## src/rtl/thunderbird_monitor.sv

```systemverilog
// Receive-side decoder/checker for the six Thunderbird taillight lamps.
// Rebuilds the requested mode, flags illegal patterns/transitions and counts completed sequences.
module thunderbird_monitor #(
  parameter int HOLD_CYCLES = 1,
  parameter int CNT_W       = 8
) (
  input  logic             clk,
  input  logic             reset,
  input  logic             Lc,
  input  logic             Lb,
  input  logic             La,
  input  logic             Ra,
  input  logic             Rb,
  input  logic             Rc,
  output logic [1:0]       mode,
  output logic             active,
  output logic             err,
  output logic             err_sticky,
  output logic [CNT_W-1:0] seq_cnt
);

  localparam int HW = $clog2(HOLD_CYCLES + 2);
  localparam logic [HW-1:0] HOLD_MAX = HW'(HOLD_CYCLES);
  localparam logic [HW-1:0] HOLD_SAT = HW'(HOLD_CYCLES + 1);
  localparam logic [HW-1:0] HW_ONE   = HW'(1);

  typedef enum logic [3:0] {
    ST_IDLE, ST_L1, ST_L2, ST_L3, ST_R1, ST_R2, ST_R3, ST_ALL, ST_RESYNC
  } state_t;

  state_t           state_r, state_n, pat_s;
  logic [HW-1:0]    hold_r, hold_n, off_r, off_n;
  logic [1:0]       mode_r, mode_n;
  logic             active_r, active_n, err_r, err_n, sticky_r, sticky_n;
  logic [CNT_W-1:0] cnt_r, cnt_n;
  logic [5:0]       p_s;
  logic             valid_s, is_off_s, trans_ok_s, repeat_s, bad_s;

  // Pattern decode: OFF maps onto the IDLE state
  always_comb begin
    p_s      = {Lc, Lb, La, Ra, Rb, Rc};
    pat_s    = ST_IDLE;
    valid_s  = 1'b1;
    is_off_s = (p_s == 6'b000000);
    case (p_s)
      6'b000000: pat_s = ST_IDLE;
      6'b001000: pat_s = ST_L1;
      6'b011000: pat_s = ST_L2;
      6'b111000: pat_s = ST_L3;
      6'b000100: pat_s = ST_R1;
      6'b000110: pat_s = ST_R2;
      6'b000111: pat_s = ST_R3;
      6'b111111: pat_s = ST_ALL;
      default:   valid_s = 1'b0;
    endcase
  end

  // Legal sequencing table; hazard may pre-empt any running pattern
  always_comb begin
    trans_ok_s = 1'b0;
    case (state_r)
      ST_IDLE: trans_ok_s = (pat_s == ST_IDLE) || (pat_s == ST_L1) ||
                            (pat_s == ST_R1) || (pat_s == ST_ALL);
      ST_L1:   trans_ok_s = (pat_s == ST_L2) || (pat_s == ST_ALL);
      ST_L2:   trans_ok_s = (pat_s == ST_L3) || (pat_s == ST_ALL);
      ST_L3:   trans_ok_s = (pat_s == ST_IDLE) || (pat_s == ST_ALL);
      ST_R1:   trans_ok_s = (pat_s == ST_R2) || (pat_s == ST_ALL);
      ST_R2:   trans_ok_s = (pat_s == ST_R3) || (pat_s == ST_ALL);
      ST_R3:   trans_ok_s = (pat_s == ST_IDLE) || (pat_s == ST_ALL);
      ST_ALL:  trans_ok_s = (pat_s == ST_IDLE);
      default: trans_ok_s = 1'b0;
    endcase
  end

  // Next-state, hold/off counting, error and status outputs
  always_comb begin
    state_n  = state_r;
    hold_n   = hold_r;
    off_n    = off_r;
    mode_n   = mode_r;
    active_n = 1'b0;
    err_n    = 1'b0;
    sticky_n = sticky_r;
    cnt_n    = cnt_r;
    repeat_s = 1'b0;
    bad_s    = 1'b0;
    if (state_r == ST_RESYNC) begin
      hold_n = {HW{1'b0}};
      off_n  = {HW{1'b0}};
      mode_n = 2'b00;
      if (is_off_s) begin
        state_n = ST_IDLE;
      end else begin
        state_n = ST_RESYNC;
      end
    end else begin
      repeat_s = valid_s && !is_off_s && (pat_s == state_r);
      if (!valid_s) begin
        bad_s = 1'b1;
      end else if (repeat_s) begin
        bad_s = (hold_r >= HOLD_MAX);
      end else if ((state_r != ST_IDLE) && (hold_r < HOLD_MAX)) begin
        bad_s = 1'b1;
      end else begin
        bad_s = !trans_ok_s;
      end

      if (bad_s) begin
        err_n    = 1'b1;
        sticky_n = 1'b1;
        mode_n   = 2'b00;
        hold_n   = {HW{1'b0}};
        off_n    = {HW{1'b0}};
        state_n  = is_off_s ? ST_IDLE : ST_RESYNC;
      end else begin
        state_n  = pat_s;
        active_n = !is_off_s;
        if (is_off_s) begin
          hold_n = {HW{1'b0}};
          off_n  = (off_r == HOLD_SAT) ? off_r : off_r + HW_ONE;
        end else begin
          hold_n = repeat_s ? hold_r + HW_ONE : HW_ONE;
          off_n  = {HW{1'b0}};
        end
        case (pat_s)
          ST_L1:   mode_n = 2'b01;
          ST_R1:   mode_n = 2'b10;
          ST_ALL:  mode_n = 2'b11;
          default: mode_n = mode_r;
        endcase
        if (is_off_s && (off_n > HOLD_MAX)) begin
          mode_n = 2'b00;
        end else begin
          mode_n = mode_n;
        end
        // A sequence completes on a legal return to OFF from a terminal pattern
        if (is_off_s && ((state_r == ST_L3) || (state_r == ST_R3) || (state_r == ST_ALL)) &&
            (cnt_r != {CNT_W{1'b1}})) begin
          cnt_n = cnt_r + {{(CNT_W-1){1'b0}}, 1'b1};
        end else begin
          cnt_n = cnt_r;
        end
      end
    end
  end

  // State and registered outputs
  always_ff @(posedge clk) begin
    if (reset) begin
      state_r  <= ST_IDLE;
      hold_r   <= {HW{1'b0}};
      off_r    <= {HW{1'b0}};
      mode_r   <= 2'b00;
      active_r <= 1'b0;
      err_r    <= 1'b0;
      sticky_r <= 1'b0;
      cnt_r    <= {CNT_W{1'b0}};
    end else begin
      state_r  <= state_n;
      hold_r   <= hold_n;
      off_r    <= off_n;
      mode_r   <= mode_n;
      active_r <= active_n;
      err_r    <= err_n;
      sticky_r <= sticky_n;
      cnt_r    <= cnt_n;
    end
  end

  assign mode       = mode_r;
  assign active     = active_r;
  assign err        = err_r;
  assign err_sticky = sticky_r;
  assign seq_cnt    = cnt_r;

endmodule

```

## config.mk

```make
export PLATFORM = asap7
export DESIGN_NAME = thunderbird_monitor
export DESIGN_NICKNAME = d
export VERILOG_FILES = /design/src/rtl/thunderbird_monitor.sv
export SDC_FILE = /design/constraint.sdc
export NUM_CORES = 1
export LEC_CHECK = 0
export BUFFER_PORTS_ARGS = -buffer_cell BUFx2_ASAP7_75t_R
export CORE_MARGIN = 3
export CORE_UTILIZATION = 62
export CORNER = BC
export CTS_CLUSTER_DIAMETER = 25
export DETAILED_ROUTE_END_ITERATION = 10
export GPL_TIMING_DRIVEN = 0
export PLACE_DENSITY = 0.89
export SYNTH_ARGS = -nofsm -noshare
export SYNTH_HDL_FRONTEND = slang
export SYNTH_SLANG_ARGS = --single-unit
```

## constraint.sdc

```tcl
# times in ps, capacitances in fF
create_clock -name clk -period 405 [get_ports clk]
set_clock_uncertainty 10 [all_clocks]
set_input_delay 20.25 -clock clk [delete_from_list [all_inputs] [get_ports clk]]
set_output_delay 20.25 -clock clk [all_outputs]
set_load 3 [all_outputs]
```

## asap7_excerpts/config.mk

```make
# Some lines of asap7/config.mk
# The design's config.mk overrides what is set with ?=.
export DONT_USE_CELLS          = *x1p*_ASAP7* *xp*_ASAP7*
export DONT_USE_CELLS          += SDF* ICG*
export IO_PLACER_H             ?= M4
export IO_PLACER_V             ?= M5
export MIN_ROUTING_LAYER       ?= M2
export MIN_CLK_ROUTING_LAYER   ?= M4
export MAX_ROUTING_LAYER       ?= M7
```

## asap7_excerpts/tech.lef

```lef
# Some lines of asap7/lef/asap7_tech_1x_201209.lef
LAYER M2
  TYPE ROUTING ;
  DIRECTION HORIZONTAL ;
  WIDTH 0.018 ;
  PITCH 0.045 0.036 ;
END M2
LAYER M3
  TYPE ROUTING ;
  DIRECTION VERTICAL ;
  PITCH 0.036 ;
  WIDTH 0.018 ;
END M3
LAYER M4
  TYPE ROUTING ;
  DIRECTION HORIZONTAL ;
  PITCH 0.048 ;
  WIDTH 0.024 ;
END M4
LAYER M5
  TYPE ROUTING ;
  DIRECTION VERTICAL ;
  PITCH 0.048 ;
  WIDTH 0.024 ;
END M5
LAYER M6
  TYPE ROUTING ;
  DIRECTION HORIZONTAL ;
  PITCH 0.064 ;
  WIDTH 0.032 ;
END M6
LAYER M7
  TYPE ROUTING ;
  DIRECTION VERTICAL ;
  PITCH 0.064 ;
  WIDTH 0.032 ;
  TYPE ROUTING ;
  DIRECTION VERTICAL ;
END M7
# Some lines of asap7/lef/asap7sc7p5t_28_R_1x_220121a.lef
SITE asap7sc7p5t
  CLASS CORE ;
  SIZE 0.054 BY 0.270 ;
END asap7sc7p5t
```

## asap7_excerpts/setRC.tcl

```tcl
# Some lines of asap7/setRC.tcl
# kohm/um and fF/um, for estimates until the routed wires are extracted.
set_layer_rc -layer M2 -resistance 4.62311E-02 -capacitance 1.84542E-01
set_layer_rc -layer M3 -resistance 3.63251E-02 -capacitance 1.53955E-01
set_layer_rc -layer M4 -resistance 2.03083E-02 -capacitance 1.89434E-01
set_layer_rc -layer M5 -resistance 1.93005E-02 -capacitance 1.71593E-01
set_layer_rc -layer M6 -resistance 1.18619E-02 -capacitance 1.76146E-01
set_layer_rc -layer M7 -resistance 1.25311E-02 -capacitance 1.47030E-01
set_wire_rc -signal -resistance 3.23151E-02 -capacitance 1.73323E-01
set_wire_rc -clock -resistance 5.13971E-02 -capacitance 1.44549E-01
```

## asap7_excerpts/cells.lib

```liberty
/* An excerpt, not the whole library; the values are those that the flow read. Cells: for some kinds
   of gate, the type with the most instances after synthesis of the first run. Some cells of the
   worst setup path after layout of the first run are included. Some of that path's arcs have their
   delay table, with only the index points near the path's slews and loads. Of an arc's conditions,
   only those that set its delay on the path are kept. Units and nominal conditions, the same in
   each file, are given once. Other cells, attributes and tables are omitted. */
/* asap7/lib/NLDM/asap7sc7p5t_AO_RVT_FF_nldm_211120.lib.gz */
library (asap7sc7p5t_AO_RVT_FF_nldm_211120) {
  delay_model : table_lookup;
  capacitive_load_unit (1,ff);
  leakage_power_unit : "1pW";
  time_unit : "1ps";
  voltage_unit : "1V";
  nom_temperature : 0;
  nom_voltage : 0.77;
  operating_conditions (PVT_0P77V_0C) {
    process : 1;
    temperature : 0;
    voltage : 0.77;
  }
  lu_table_template (delay_template_7x7_x1) {
    variable_1 : input_net_transition;
    variable_2 : total_output_net_capacitance;
  }
  cell (AO211x2_ASAP7_75t_R) {
    area : 0.23328;
    pin (Y) {
      direction : output;
      function : "(A1 * A2) + (B) + (C)";
      timing () {
        related_pin : "B";
        timing_sense : positive_unate;
        timing_type : combinational;
        when : "(A1 * !A2 * !C)";
        cell_rise (delay_template_7x7_x1) {
          index_1 ("10, 20");
          index_2 ("1.44, 2.88");
          values ( \
            "18.7675, 21.3153", \
            "21.8675, 24.4026" \
          );
        }
      }
    }
    pin (A1) {
      direction : input;
      capacitance : 0.99904;
      rise_capacitance : 0.983469;
      fall_capacitance : 0.99904;
    }
    pin (A2) {
      direction : input;
      capacitance : 0.946684;
      rise_capacitance : 0.937693;
      fall_capacitance : 0.946684;
    }
    pin (B) {
      direction : input;
      capacitance : 0.903784;
      rise_capacitance : 0.888468;
      fall_capacitance : 0.903784;
    }
    pin (C) {
      direction : input;
      capacitance : 0.944065;
      rise_capacitance : 0.944065;
      fall_capacitance : 0.942056;
    }
  }
}
/* asap7/lib/NLDM/asap7sc7p5t_INVBUF_RVT_FF_nldm_220122.lib.gz */
library (asap7sc7p5t_INVBUF_RVT_FF_nldm_211120) {
  lu_table_template (delay_template_7x7_x1) {
    variable_1 : input_net_transition;
    variable_2 : total_output_net_capacitance;
  }
  cell (BUFx6f_ASAP7_75t_R) {
    area : 0.1458;
    pin (Y) {
      direction : output;
      function : "A";
      timing () {
        related_pin : "A";
        timing_sense : positive_unate;
        timing_type : combinational;
        cell_fall (delay_template_7x7_x1) {
          index_1 ("10, 20");
          index_2 ("2.88, 5.76, 11.52");
          values ( \
            "13.3651, 14.9841, 17.745", \
            "16.4406, 18.0847, 20.795" \
          );
        }
      }
    }
    pin (A) {
      direction : input;
      capacitance : 1.33316;
      rise_capacitance : 1.33316;
      fall_capacitance : 1.32962;
    }
  }
  cell (INVx1_ASAP7_75t_R) {
    area : 0.04374;
    leakage_power () {
      value : 32.6162;
    }
    pin (Y) {
      direction : output;
      function : "!A";
    }
    pin (A) {
      direction : input;
      capacitance : 0.683716;
      rise_capacitance : 0.683678;
      fall_capacitance : 0.683716;
    }
  }
}
/* asap7/lib/NLDM/asap7sc7p5t_SIMPLE_RVT_FF_nldm_211120.lib.gz */
library (asap7sc7p5t_SIMPLE_RVT_FF_nldm_250407) {
  lu_table_template (delay_template_7x7) {
    variable_1 : input_net_transition;
    variable_2 : total_output_net_capacitance;
  }
  cell (AND3x2_ASAP7_75t_R) {
    area : 0.10206;
    pin (Y) {
      direction : output;
      function : "(A * B * C)";
      timing () {
        related_pin : "B";
        timing_sense : positive_unate;
        timing_type : combinational;
        cell_rise (delay_template_7x7) {
          index_1 ("10, 20");
          index_2 ("1.44, 2.88, 5.76");
          values ( \
            "21.4611, 24.3906, 29.2467", \
            "23.4622, 26.3911, 31.2366" \
          );
        }
      }
    }
    pin (A) {
      direction : input;
      capacitance : 0.654126;
      rise_capacitance : 0.653265;
      fall_capacitance : 0.654126;
    }
    pin (B) {
      direction : input;
      capacitance : 0.612335;
      rise_capacitance : 0.612335;
      fall_capacitance : 0.60135;
    }
    pin (C) {
      direction : input;
      capacitance : 0.645518;
      rise_capacitance : 0.645518;
      fall_capacitance : 0.633676;
    }
  }
  cell (AND4x1_ASAP7_75t_R) {
    area : 0.10206;
    cell_leakage_power : 60.849;
    leakage_power () {
      value : 60.849;
    }
    pin (Y) {
      direction : output;
      function : "(A * B * C * D)";
    }
    pin (A) {
      direction : input;
      capacitance : 0.65759;
      rise_capacitance : 0.656388;
      fall_capacitance : 0.65759;
    }
    pin (B) {
      direction : input;
      capacitance : 0.613859;
      rise_capacitance : 0.613859;
      fall_capacitance : 0.603316;
    }
    pin (C) {
      direction : input;
      capacitance : 0.612111;
      rise_capacitance : 0.612111;
      fall_capacitance : 0.600632;
    }
    pin (D) {
      direction : input;
      capacitance : 0.630056;
      rise_capacitance : 0.630056;
      fall_capacitance : 0.617848;
    }
  }
  cell (NAND2x1_ASAP7_75t_R) {
    area : 0.08748;
    cell_leakage_power : 73.0228;
    leakage_power () {
      value : 73.0228;
    }
    pin (Y) {
      direction : output;
      function : "(!A) + (!B)";
    }
    pin (A) {
      direction : input;
      capacitance : 1.07898;
      rise_capacitance : 1.07898;
      fall_capacitance : 1.04531;
    }
    pin (B) {
      direction : input;
      capacitance : 1.08055;
      rise_capacitance : 1.07894;
      fall_capacitance : 1.08055;
    }
  }
  cell (OR3x1_ASAP7_75t_R) {
    area : 0.08748;
    cell_leakage_power : 72.8067;
    leakage_power () {
      value : 72.8067;
    }
    pin (Y) {
      direction : output;
      function : "(A) + (B) + (C)";
    }
    pin (A) {
      direction : input;
      capacitance : 0.653695;
      rise_capacitance : 0.653695;
      fall_capacitance : 0.652467;
    }
    pin (B) {
      direction : input;
      capacitance : 0.613187;
      rise_capacitance : 0.60146;
      fall_capacitance : 0.613187;
    }
    pin (C) {
      direction : input;
      capacitance : 0.646268;
      rise_capacitance : 0.633163;
      fall_capacitance : 0.646268;
    }
  }
  cell (XOR2x2_ASAP7_75t_R) {
    area : 0.16038;
    pin (Y) {
      direction : output;
      function : "(A * !B) + (!A * B)";
      timing () {
        related_pin : "A";
        timing_sense : non_unate;
        timing_type : combinational;
        cell_rise (delay_template_7x7) {
          index_1 ("20, 40, 80");
          index_2 ("1.44, 2.88");
          values ( \
            "27.5547, 30.1879", \
            "31.3886, 34.001", \
            "37.0121, 39.6316" \
          );
        }
      }
    }
    pin (A) {
      direction : input;
      capacitance : 0.995826;
      rise_capacitance : 0.918719;
      fall_capacitance : 0.995826;
    }
    pin (B) {
      direction : input;
      capacitance : 1.08174;
      rise_capacitance : 1.08174;
      fall_capacitance : 1.0752;
    }
  }
}
/* asap7/lib/NLDM/asap7sc7p5t_SEQ_RVT_FF_nldm_220123.lib */
library (asap7sc7p5t_SEQ_RVT_FF_nldm_220123) {
  cell (DFFHQNx1_ASAP7_75t_R) {
    area : 0.2916;
    leakage_power () {
      value : 150.698;
    }
    pin (QN) {
      direction : output;
      function : "IQN";
    }
    pin (CLK) {
      direction : input;
      capacitance : 0.52201;
      rise_capacitance : 0.517449;
      fall_capacitance : 0.52201;
    }
    pin (D) {
      direction : input;
      capacitance : 0.62135;
      rise_capacitance : 0.62135;
      fall_capacitance : 0.619256;
    }
    ff (IQN,IQNN) {
      clocked_on : "CLK";
      next_state : "!D";
    }
  }
}
```

Word level (Yosys, flattened, before mapping). Cells that the tools add are included.

Flip-flop bits (word level): 21. Bits of input ports: 8. Output and inout port bits: 13.

Add/subtract/negate cells: 3. Order comparisons: 3. Equality and inequality tests: 25. Muxes and demuxes: 17. Bitwise operators: 3. Reduce and logical (&&, ||, !) cells: 32.

Operators by type and width (count): $eq 4x3->1 const B (8); $pmux 3 s7 (1); $eq 6x3->1 const B (3); $eq 4x2->1 const B (4); $eq 6x6->1 const B (2); $mux 4 (3); $logic_or 1x1->1 (10); $add 8x1->8 const B (1); $eq 4x1->1 const B (2); $logic_not 4->1 (2); $mux 2 (4); $ne 8x8->1 const B (1); $reduce_or 4->1 (2); $reduce_or 8->1 (1); $mux 1 (7); $pmux 1 s7 (1); $eq 6x4->1 const B (1); $eq 6x5->1 const B (1); $logic_and 1x1->1 (6); $logic_not 6->1 (1); $pmux 2 s3 (1); $reduce_or 5->1 (1); $add 2x1->2 const B (2); $eq 4x4->1 (1); other kinds (13) (17).

Logic depth before layout (Yosys ltp). Gate-level depths: netlist of the first run.

Word-level depth: 17. Gate-level depth with buffers: 10.

Worst setup path after synthesis of the first run. OpenSTA, ideal clock, no wires.

Kind: register to register. Start point: register state_r[1]. End point: register cnt_r[5] (netlist: seq_cnt[5]). Arrival time: 231.9 ps. Required time: 379.8 ps. Setup slack: 147.9 ps. Cell stages (with the launch flop): 11. Buffers on the path: 2. Path through: DFFHQNx1 -> BUFx2 -> XOR2x2 -> AND3x1 -> AO211x2 -> AOI211x1 -> AO211x2 -> AO211x2 -> BUFx6f -> NAND2x1 -> AND3x2.

Cells in the longest elaborated chain, start to end: 10. Elaborated cells on any way between the ends: 27. Those cells by class: 9 x eq/ne; 5 x mux; 2 x bitwise; 11 x reduce/logical.

Ends and longest elaborated chain: from (decl) (line 31) `state_t state_r, state_n, pat_s;`; from (signal assigned) (line 159) `state_r <= state_n;`; $eq 4x2->1 / $eq 4x3->1 (equally long branches) (line 61, 137); $reduce_or 2->1 (no source line); $pmux 1 s7 (line 61) `case (state_r)`; $logic_not 1->1 (line 105) `bad_s = !trans_ok_s;`; $mux 1 (line 102) `end else if ((state_r != ST_IDLE) && (hold_r < HOLD_MAX)) begin`; $mux 1 (line 100) `end else if (repeat_s) begin`; $mux 1 (line 98) `if (!valid_s) begin`; $mux 1 (line 87) `if (state_r == ST_RESYNC) begin`; $not 1->1 (no source line); $reduce_and 3->1 (no source line) (*); to (signal assigned) (line 157) `cnt_r <= {CNT_W{1'b0}};`; to (signal assigned) (line 166) `cnt_r <= cnt_n;`; to (decl) (line 35) `logic [CNT_W-1:0] cnt_r, cnt_n;`.

Every way passes the cells marked *; elsewhere a longest branch is shown, timed or not. The select of a mux whose other input is x is not followed. A chain may end at the register's enable or synchronous reset.

Worst setup path in the final report of the first run. Ends and elaborated chain as after synthesis.

Cells and area after synthesis of the first run, for the excerpt's cell types.
Instances and area: INVx1 (count 30, area of all instances 1.312 um^2); DFFHQNx1 (count 21, area of all instances 6.124 um^2); AND4x1 (count 9, area of all instances 0.919 um^2); OR3x1 (count 8, area of all instances 0.700 um^2); AND3x2 (count 7, area of all instances 0.714 um^2); NAND2x1 (count 7, area of all instances 0.612 um^2); BUFx6f (count 4, area of all instances 0.583 um^2); AO211x2 (count 3, area of all instances 0.700 um^2); XOR2x2 (count 1, area of all instances 0.160 um^2); other types (30) (count 87, area of all instances 9.754 um^2); total (count 177, area of all instances 21.578 um^2).

Worst setup path after layout of the first run, arc by arc. Extracted parasitics: loads include the wires, and delays are computed at the effective capacitance, not at the whole load.

Kind: register to register. Clock arrival at the launching flip-flop: 35.7 ps.

Arcs: DFFHQNx1 (pins CLK -> QN, transitions rise -> rise, input wire delay 0.0 ps, input transition 27.7 ps, load 0.63 fF, cell delay 38.9 ps, output arrival 74.6 ps); BUFx2 (pins A -> Y, transitions rise -> rise, input wire delay 0.0 ps, input transition 11.8 ps, load 8.09 fF, cell delay 24.1 ps, output arrival 98.8 ps); XOR2x2 (pins A -> Y, transitions rise -> rise, input wire delay 0.6 ps, input transition 28.1 ps, load 1.51 fF, cell delay 29.2 ps, output arrival 128.5 ps); AND3x1 (pins C -> Y, transitions rise -> rise, input wire delay 0.1 ps, input transition 9.3 ps, load 2.35 fF, cell delay 23.0 ps, output arrival 151.7 ps); AO211x2 (pins B -> Y, transitions rise -> rise, input wire delay 0.2 ps, input transition 19.4 ps, load 2.17 fF, cell delay 22.9 ps, output arrival 174.8 ps); AOI211x1 (pins A2 -> Y, transitions rise -> fall, input wire delay 0.1 ps, input transition 11.7 ps, load 1.07 fF, cell delay 14.9 ps, output arrival 189.8 ps); AO211x2 (pins C -> Y, transitions fall -> fall, input wire delay 0.1 ps, input transition 20.6 ps, load 2.26 fF, cell delay 21.6 ps, output arrival 211.5 ps); AO211x2 (pins A1 -> Y, transitions fall -> fall, input wire delay 0.1 ps, input transition 10.2 ps, load 3.36 fF, cell delay 21.0 ps, output arrival 232.6 ps); BUFx6f (pins A -> Y, transitions fall -> fall, input wire delay 0.2 ps, input transition 12.9 ps, load 10.01 fF, cell delay 17.5 ps, output arrival 250.3 ps); NAND2x1 (pins A -> Y, transitions fall -> rise, input wire delay 0.9 ps, input transition 13.1 ps, load 1.37 fF, cell delay 12.2 ps, output arrival 263.5 ps); AND3x2 (pins B -> Y, transitions rise -> rise, input wire delay 0.1 ps, input transition 14.2 ps, load 0.71 fF, cell delay 20.8 ps, output arrival 284.4 ps).

Arrival time: 284.4 ps. Required time: 425.3 ps. Setup slack: 140.9 ps.

==> impl_metrics.json, run 1 <==
{
  "status": "finished, final reports clean",
  "port-buffer-count": 17,
  "fin_tns_setup_ps": 0,
  "wl_m3_um": 217,
  "synth_area_per_cell_um2": 0.122,
  "relSlewSlack": 0.857,
  "die_h_um": 11.9,
  "rows": 20,
  "fin_crit_sh": 0.652,
  "clk_pin_slew_ps": 28,
  "dp.cells": 234,
  "ys_ff_latch": 21,
  "syn-cell-area_um2": 21.6,
  "wire_per_inst_um": 1.74,
  "dieWidth_um": 11.9,
  "first_global_vias": 1557,
  "drc": 0,
  "clockPowerShare": 0.323,
  "synthFlopType": "DFFHQNx1",
  "hold_end": "err_sticky",
  "yosysWarnings": 1,
  "via_per_inst": 6.77,
  "crit_chain": "BUFx2, XOR2x2, AND3x1, AO211x2, AOI211x1, AO211x2, AO211x2, BUFx6f, NAND2x1, AND3x2",
  "hold_slack_ps": 8.46,
  "reg2reg_depth": 10,
  "cpMaxStageDelayCell": "DFFHQNx1",
  "r2r-end": "seq_cnt[5]",
  "ys_seq_area_frac": 0.284,
  "cts_buffers": 3,
  "drtAntennaViolNets": 0,
  "drive_above_1_share": 0.395,
  "tightest_slew_ps": 45.6,
  "start_util": 0.685,
  "synth_nets": 185,
  "hold_class": "in2reg",
  "drt-m2-wl_um": 147,
  "crit_fanout": 10,
  "critical_path_arrival_ps": 284,
  "grt_first_pass_wirelength_um": 673,
  "grt_max_degree": 13,
  "cts_sinks": 21,
  "rsz0062_at_grt": "false",
  "fin_crit_ps": 264,
  "cp.required_ps": 425,
  "cts-root-buf": "BUFx2",
  "netlist.area_leader.share": 0.284,
  "route.m4.wl_um": 40,
  "finalHoldViolCount": 0,
  "switching_power_mw": 0.0414,
  "hp-start": "reset",
  "start_kind": "flip-flop",
  "slew_violations": 0,
  "cp_top_family": "compound AO/OA/AOI/OAI gates",
  "ir_drop_mv": 4.06,
  "ys_top_cells_by_area": "DFFHQNx1, INVx1, AND4x1",
  "dp_worst_setup_slack_ps": 140,
  "cp_num_buf_inv": 2,
  "fin_total_pwr_mw": 0.160,
  "fin_cells": 240,
  "antennaDiodeCount": 0,
  "syn_to_final_growth_pct": 13.9,
  "r2r_slack_ps": 141,
  "cp-end-kind": "flip-flop",
  "pwr-share-seq": 0.499,
  "p_sw_frac": 0.260,
  "nNetsFinal": 209,
  "p_leak_nw": 15.6,
  "globalRouteTotalUtil": 0.0359,
  "gr-total-overflow": 0,
  "synth_cell_types": 39,
  "cpMostUsedCell": "AO211x2",
  "h-tree-depth": 1,
  "place_hpwl_um": 344,
  "cts_resized": 0,
  "maxCapViolCount": 0,
  "powerDensity_nw_per_um2": 6490,
  "r2r-start": "state_r[1]",
  "dr.pass1.iters": 3,
  "gp_congestion": 0.511,
  "cts_tree": "built",
  "holdPathStages": 4,
  "synth_largest_area_cell": "DFFHQNx1",
  "power.internal_mw": 0.118,
  "clock.fmax_ghz": 3.79,
  "layout_setup_ws_ps": 141,
  "clock_latency_ps": 36,
  "crit_type": "reg2reg",
  "power_frac_comb": 0.178,
  "synthArstFlopShare": 0,
  "cpPeakStageDelay_ps": 39,
  "die_area_um2": 142,
  "dr.first_iter.drc_count": 37,
  "syn_inst": 177,
  "core_area_um2": 31.5,
  "cts_max_path_buffers": 2,
  "via_count": 1625,
  "num_io_pins": 21,
  "setup_viol": 0,
  "wl_um": 418
}
[worst register-to-register path, delay by kind of cell, from the launching register on]
kind / cells / stage delay (ps)
AOI/OAI and AO/OA: 4 / 81
xor gates and xnor gates: 1 / 30
buffers and inverters: 2 / 42
DFF: 1 / 39
and+or+nand+nor: 3 / 57
[power by group through the flow]
stage	Clock (mW)	Combinational (mW)	Sequential, mW
after floorplan	0	0.0228	0.0827
after global placement	0	0.0273	0.0828
after detailed placement	0	0.0277	0.0828
after CTS	0.0516	0.0282	0.0797
after global routing	0.0538	0.0294	0.0798
final	0.0515	0.0284	0.0797
[worst max-delay path by stage]
stage,startpoint,end,cells after the start
after floorplan,state_r[1],seq_cnt[5],10
after global placement,state_r[1],seq_cnt[5],10
after detailed placement,state_r[1],seq_cnt[5],10
after CTS,state_r[1],seq_cnt[2],10
after global routing,state_r[1],seq_cnt[5],10
final,state_r[1],seq_cnt[5],10
[placed cells by master (no fill, tap or decap), types with 4 or more instances in the layout]
cell type	n
BUFx6f	4
OR3x1	8
BUFx2	26
OA211x2	4
OAI21x1	5
DFFHQNx1	21
AO21x1	6
OR2x2	6
NOR2x1	6
OR4x1	6
AND2x2	9
AND3x2	7
OA21x2	4
NAND2x1	7
AND3x1	8
AND4x1	9
INVx1	30
[cells by family after synthesis]
| family | count (synthesis) | synth area share |
|---|---|---|
| AO/OA/AOI/OAI | 36 | 0.230 |
| XOR/XNOR | 4 | 0.0304 |
| buffers and inverters | 40 | 0.108 |
| flip-flops | 21 | 0.284 |
| other | 1 | 0.00203 |
| AND/OR/NAND/NOR | 75 | 0.346 |
[layout make-up]
class / instances / area, um^2
sequential: 21 / 6.12
clock buffer: 4 / 0.452
tap: 40 / 1.17
timing repair buffer: 19 / 1.39
buffer: 9 / 0.962
multi-input combinational: 115 / 13.1
inverter: 31 / 1.37
tie: 1 / 0.0437
fill: 175 / 6.91
[synthesized netlist by cell type (6+ instances only)]
library cell,count
AO21x1,6
NAND2x1,7
OR2x2,6
NOR2x1,6
AND3x2,7
AND3x1,8
OR3x1,8
DFFHQNx1,21
AND2x2,9
OR4x1,6
AND4x1,9
INVx1,30
[per-stage QoR]
step,area (um^2),util
3_3_place_gp,24.0,0.762
3_5_place_dp,24.0,0.762
4_1_cts,24.6,0.781
5_1_grt,24.6,0.781
6_report,24.6,0.781
2_1_floorplan,21.6,-
[registers in the layout, summed over array words and instances (netlist names)]
| signal | flops |
|---|---|
| seq_cnt | 8 |
| state_r | 4 |
| hold_r | 2 |
| mode | 2 |
| off_r | 2 |
| active | 1 |
| err | 1 |
| err_sticky | 1 |
[per-layer routing]
| metal | GRT usage | part of all wire | vias to the layer above |
|---|---|---|---|
| M2 | 0.0707 | 0.35 | 887 |
| M4 | 0.0169 | 0.096 | 14 |
| M1 | - | - | 657 |
| M6 | 0 | 0 | 0 |
| M7 | 0 | 0 | - |
| M5 | 0.0114 | 0.031 | 0 |
| M3 | 0.0748 | 0.52 | 67 |
[repair_timing]
action	4_1_cts	5_1_grt
hold buffers	2	0
setup buffers	0	0
hold endpoints to repair	2	0
Note: power is estimated with default switching activity, not from simulation.
==> inputs of run 2 (changes only) <==
--- a/config.mk
+++ b/config.mk
@@ -7,12 +7,12 @@
 export LEC_CHECK = 0
 export BUFFER_PORTS_ARGS = -buffer_cell BUFx2_ASAP7_75t_R
 export CORE_MARGIN = 3
-export CORE_UTILIZATION = 62
+export CORE_UTILIZATION = 58
 export CORNER = BC
 export CTS_CLUSTER_DIAMETER = 25
 export DETAILED_ROUTE_END_ITERATION = 10
 export GPL_TIMING_DRIVEN = 0
-export PLACE_DENSITY = 0.89
+export PLACE_DENSITY = 0.84
 export SYNTH_ARGS = -nofsm -noshare
 export SYNTH_HDL_FRONTEND = slang
 export SYNTH_SLANG_ARGS = --single-unit
==> constraint.sdc (replaced) <==
# times in ps, capacitances in fF
create_clock -name clk -period 255 [get_ports clk]
set_clock_uncertainty 10 [all_clocks]
set_input_delay 12.75 -clock clk [delete_from_list [all_inputs] [get_ports clk]]
set_output_delay 12.75 -clock clk [all_outputs]
set_load 3 [all_outputs]
==> run 2 against run 1 <==
  * The flow now finishes with violations (setup timing)
  * Global-route usage hardly changed
  * Count of clock-buffer cells in the layout did not move
  * Wire length increased by 5.0%
  * Flip-flop and latch count unchanged
  * Setup slack got worse by 140 ps
  * Register-to-register slack worse by 140 ps
  * Highest routed layer unchanged
==> impl_metrics.json, run 2 (synthesis gave the netlist of run 1 again) <==
{
  "wl_um": 439,
  "dr.first_iter.drc_count": 26,
  "rows": 21,
  "powerDensity_nw_per_um2": 11300,
  "fin_crit_sh": 1.00,
  "grt_use_m3": 0.0706,
  "wire_per_inst_um": 1.78,
  "hold_slack_ps": 0.674,
  "cp-end-kind": "flip-flop",
  "grt_max_degree": 14,
  "drc": 0,
  "seq_area_um2": 6.12,
  "antennaDiodeCount": 0,
  "critical_path_arrival_ps": 274,
  "cp.required_ps": 274,
  "layout_setup_ws_ps": -0.450,
  "first_global_vias": 1545,
  "cts_buffers": 3,
  "syn_to_final_growth_pct": 18.0,
  "core_area_um2": 34.3,
  "die_h_um": 12.1,
  "p_leak_nw": 16.7,
  "fillerInstances": 172,
  "tightest_slew_ps": 50.6,
  "gr-total-overflow": 0,
  "die_area_um2": 146,
  "final_common_cell": "INVx1",
  "drive_above_1_share": 0.410,
  "cts_max_path_buffers": 2,
  "cts_sinks": 21,
  "layout_common_cells": "INVx1, BUFx2, DFFHQNx1",
  "drtAntennaViolNets": 0,
  "relSlewSlack": 0.842,
  "rsz0062_at_grt": "true",
  "h-tree-depth": 1,
  "via_per_inst": 6.59,
  "m4_usage": 0.0231,
  "grt_util_m2": 0.0734,
  "setup_viol": 1,
  "via_count": 1627,
  "status": "finished with violations",
  "finalHoldViolCount": 0,
  "cts-root-buf": "BUFx2",
  "clock_latency_ps": 37,
  "fin_tns_setup_ps": -0.450,
  "multi_input_area_um2": 13.2,
  "gp_congestion": 0.493,
  "fin_crit_ps": 255,
  "grt_first_pass_wirelength_um": 705,
  "violations": "setup timing",
  "largest_reg_flops": 8,
  "maxCapViolCount": 0,
  "fin_total_pwr_mw": 0.287,
  "busiest_layer": "M2",
  "slew_violations": 0,
  "cts_tree": "built",
  "num_io_pins": 21,
  "hold_class": "in2reg",
  "place_hpwl_um": 341,
  "nNetsFinal": 214,
  "crit_type": "reg2reg",
  "start_kind": "flip-flop",
  "clk_pin_slew_ps": 30,
  "dieWidth_um": 12.1,
  "start_util": 0.629,
  "crit_fanout": 5,
  "port-buffer-count": 17,
  "dr.pass1.iters": 3,
  "globalRouteTotalUtil": 0.0357,
  "ir_drop_mv": 4.03,
  "clock.fmax_ghz": 3.91
}
==> run 2: cell count changes in the layout (fill, tap and decap cells not counted), sizes merged <==
cell and delta:
BUF +5
==> run 2: final timing paths <==
path              startpoint    endpoint  slack (ps)  cells past startpoint
setup / recovery  state_r[2]  seq_cnt[2]        -0.4                     10
hold / removal         reset  seq_cnt[6]         0.7                      4
setup reg to reg  state_r[2]  seq_cnt[2]        -0.4                     10
hold reg to reg     off_r[1]    off_r[0]          32                      1
==> run 2: worst max-delay path, stage by stage, from the launching register on <==
cell and delay, ps:
DFFHQNx1 40, BUFx3 17, XOR2x2 26, AND4x1 24
AOI22x1 13, AOI211x1 13, AO211x2 20, AO211x2 28
BUFx6f 18, AO31x2 16, AND3x2 20
==> run 2: through the flow <==
stage,area [um^2],setup slack [ps],utilization,std cells
after floorplan,21.6,2.28,-,177
after global routing,25.5,-5.89,0.742,247
after global placement,24.1,-4.84,0.702,236
after CTS,25.6,0.654,0.747,248
final,25.5,-0.450,0.742,247
after detailed placement,24.1,-6.94,0.702,236
==> run 2: routing by layer <==
layer,up-vias,wire length [um]
M7,-,0
M6,0,0
M5,0,7
M4,8,63
M3,94,209
M2,860,160
M1,665,-
==> run 2: what timing repair did <==
| item | 4_1_cts | 5_1_grt |
|---|---|---|
| cloned | 1 | 0 |
| endpoints found under the hold margin | 3 | 0 |
| hold buffers | 3 | 0 |
| endpoints found under the setup margin | 8 | 10 |
| gates resized for setup | 5 | 0 |
| pin swaps | 5 | 5 |
| setup buffers | 4 | 0 |
==> run 2: final cells by class <==
cell class | count | area share
Tap cell | 42 | 0.0481
Buffer | 8 | 0.0355
Sequential cell | 21 | 0.241
Tie cell | 1 | 0.00172
Inverter | 31 | 0.0538
Clock buffer | 4 | 0.0258
Timing Repair Buffer | 25 | 0.0767
Multi-Input combinational cell | 115 | 0.518
==> run 2: power by group <==
part / internal (mW) / switching [mW] / total, mW
Combinational: 0.0217 / 0.0264 / 0.0481
Clock: 0.0683 / 0.0437 / 0.112
Sequential: 0.126 / 0.00105 / 0.127
Total: 0.216 / 0.0712 / 0.287
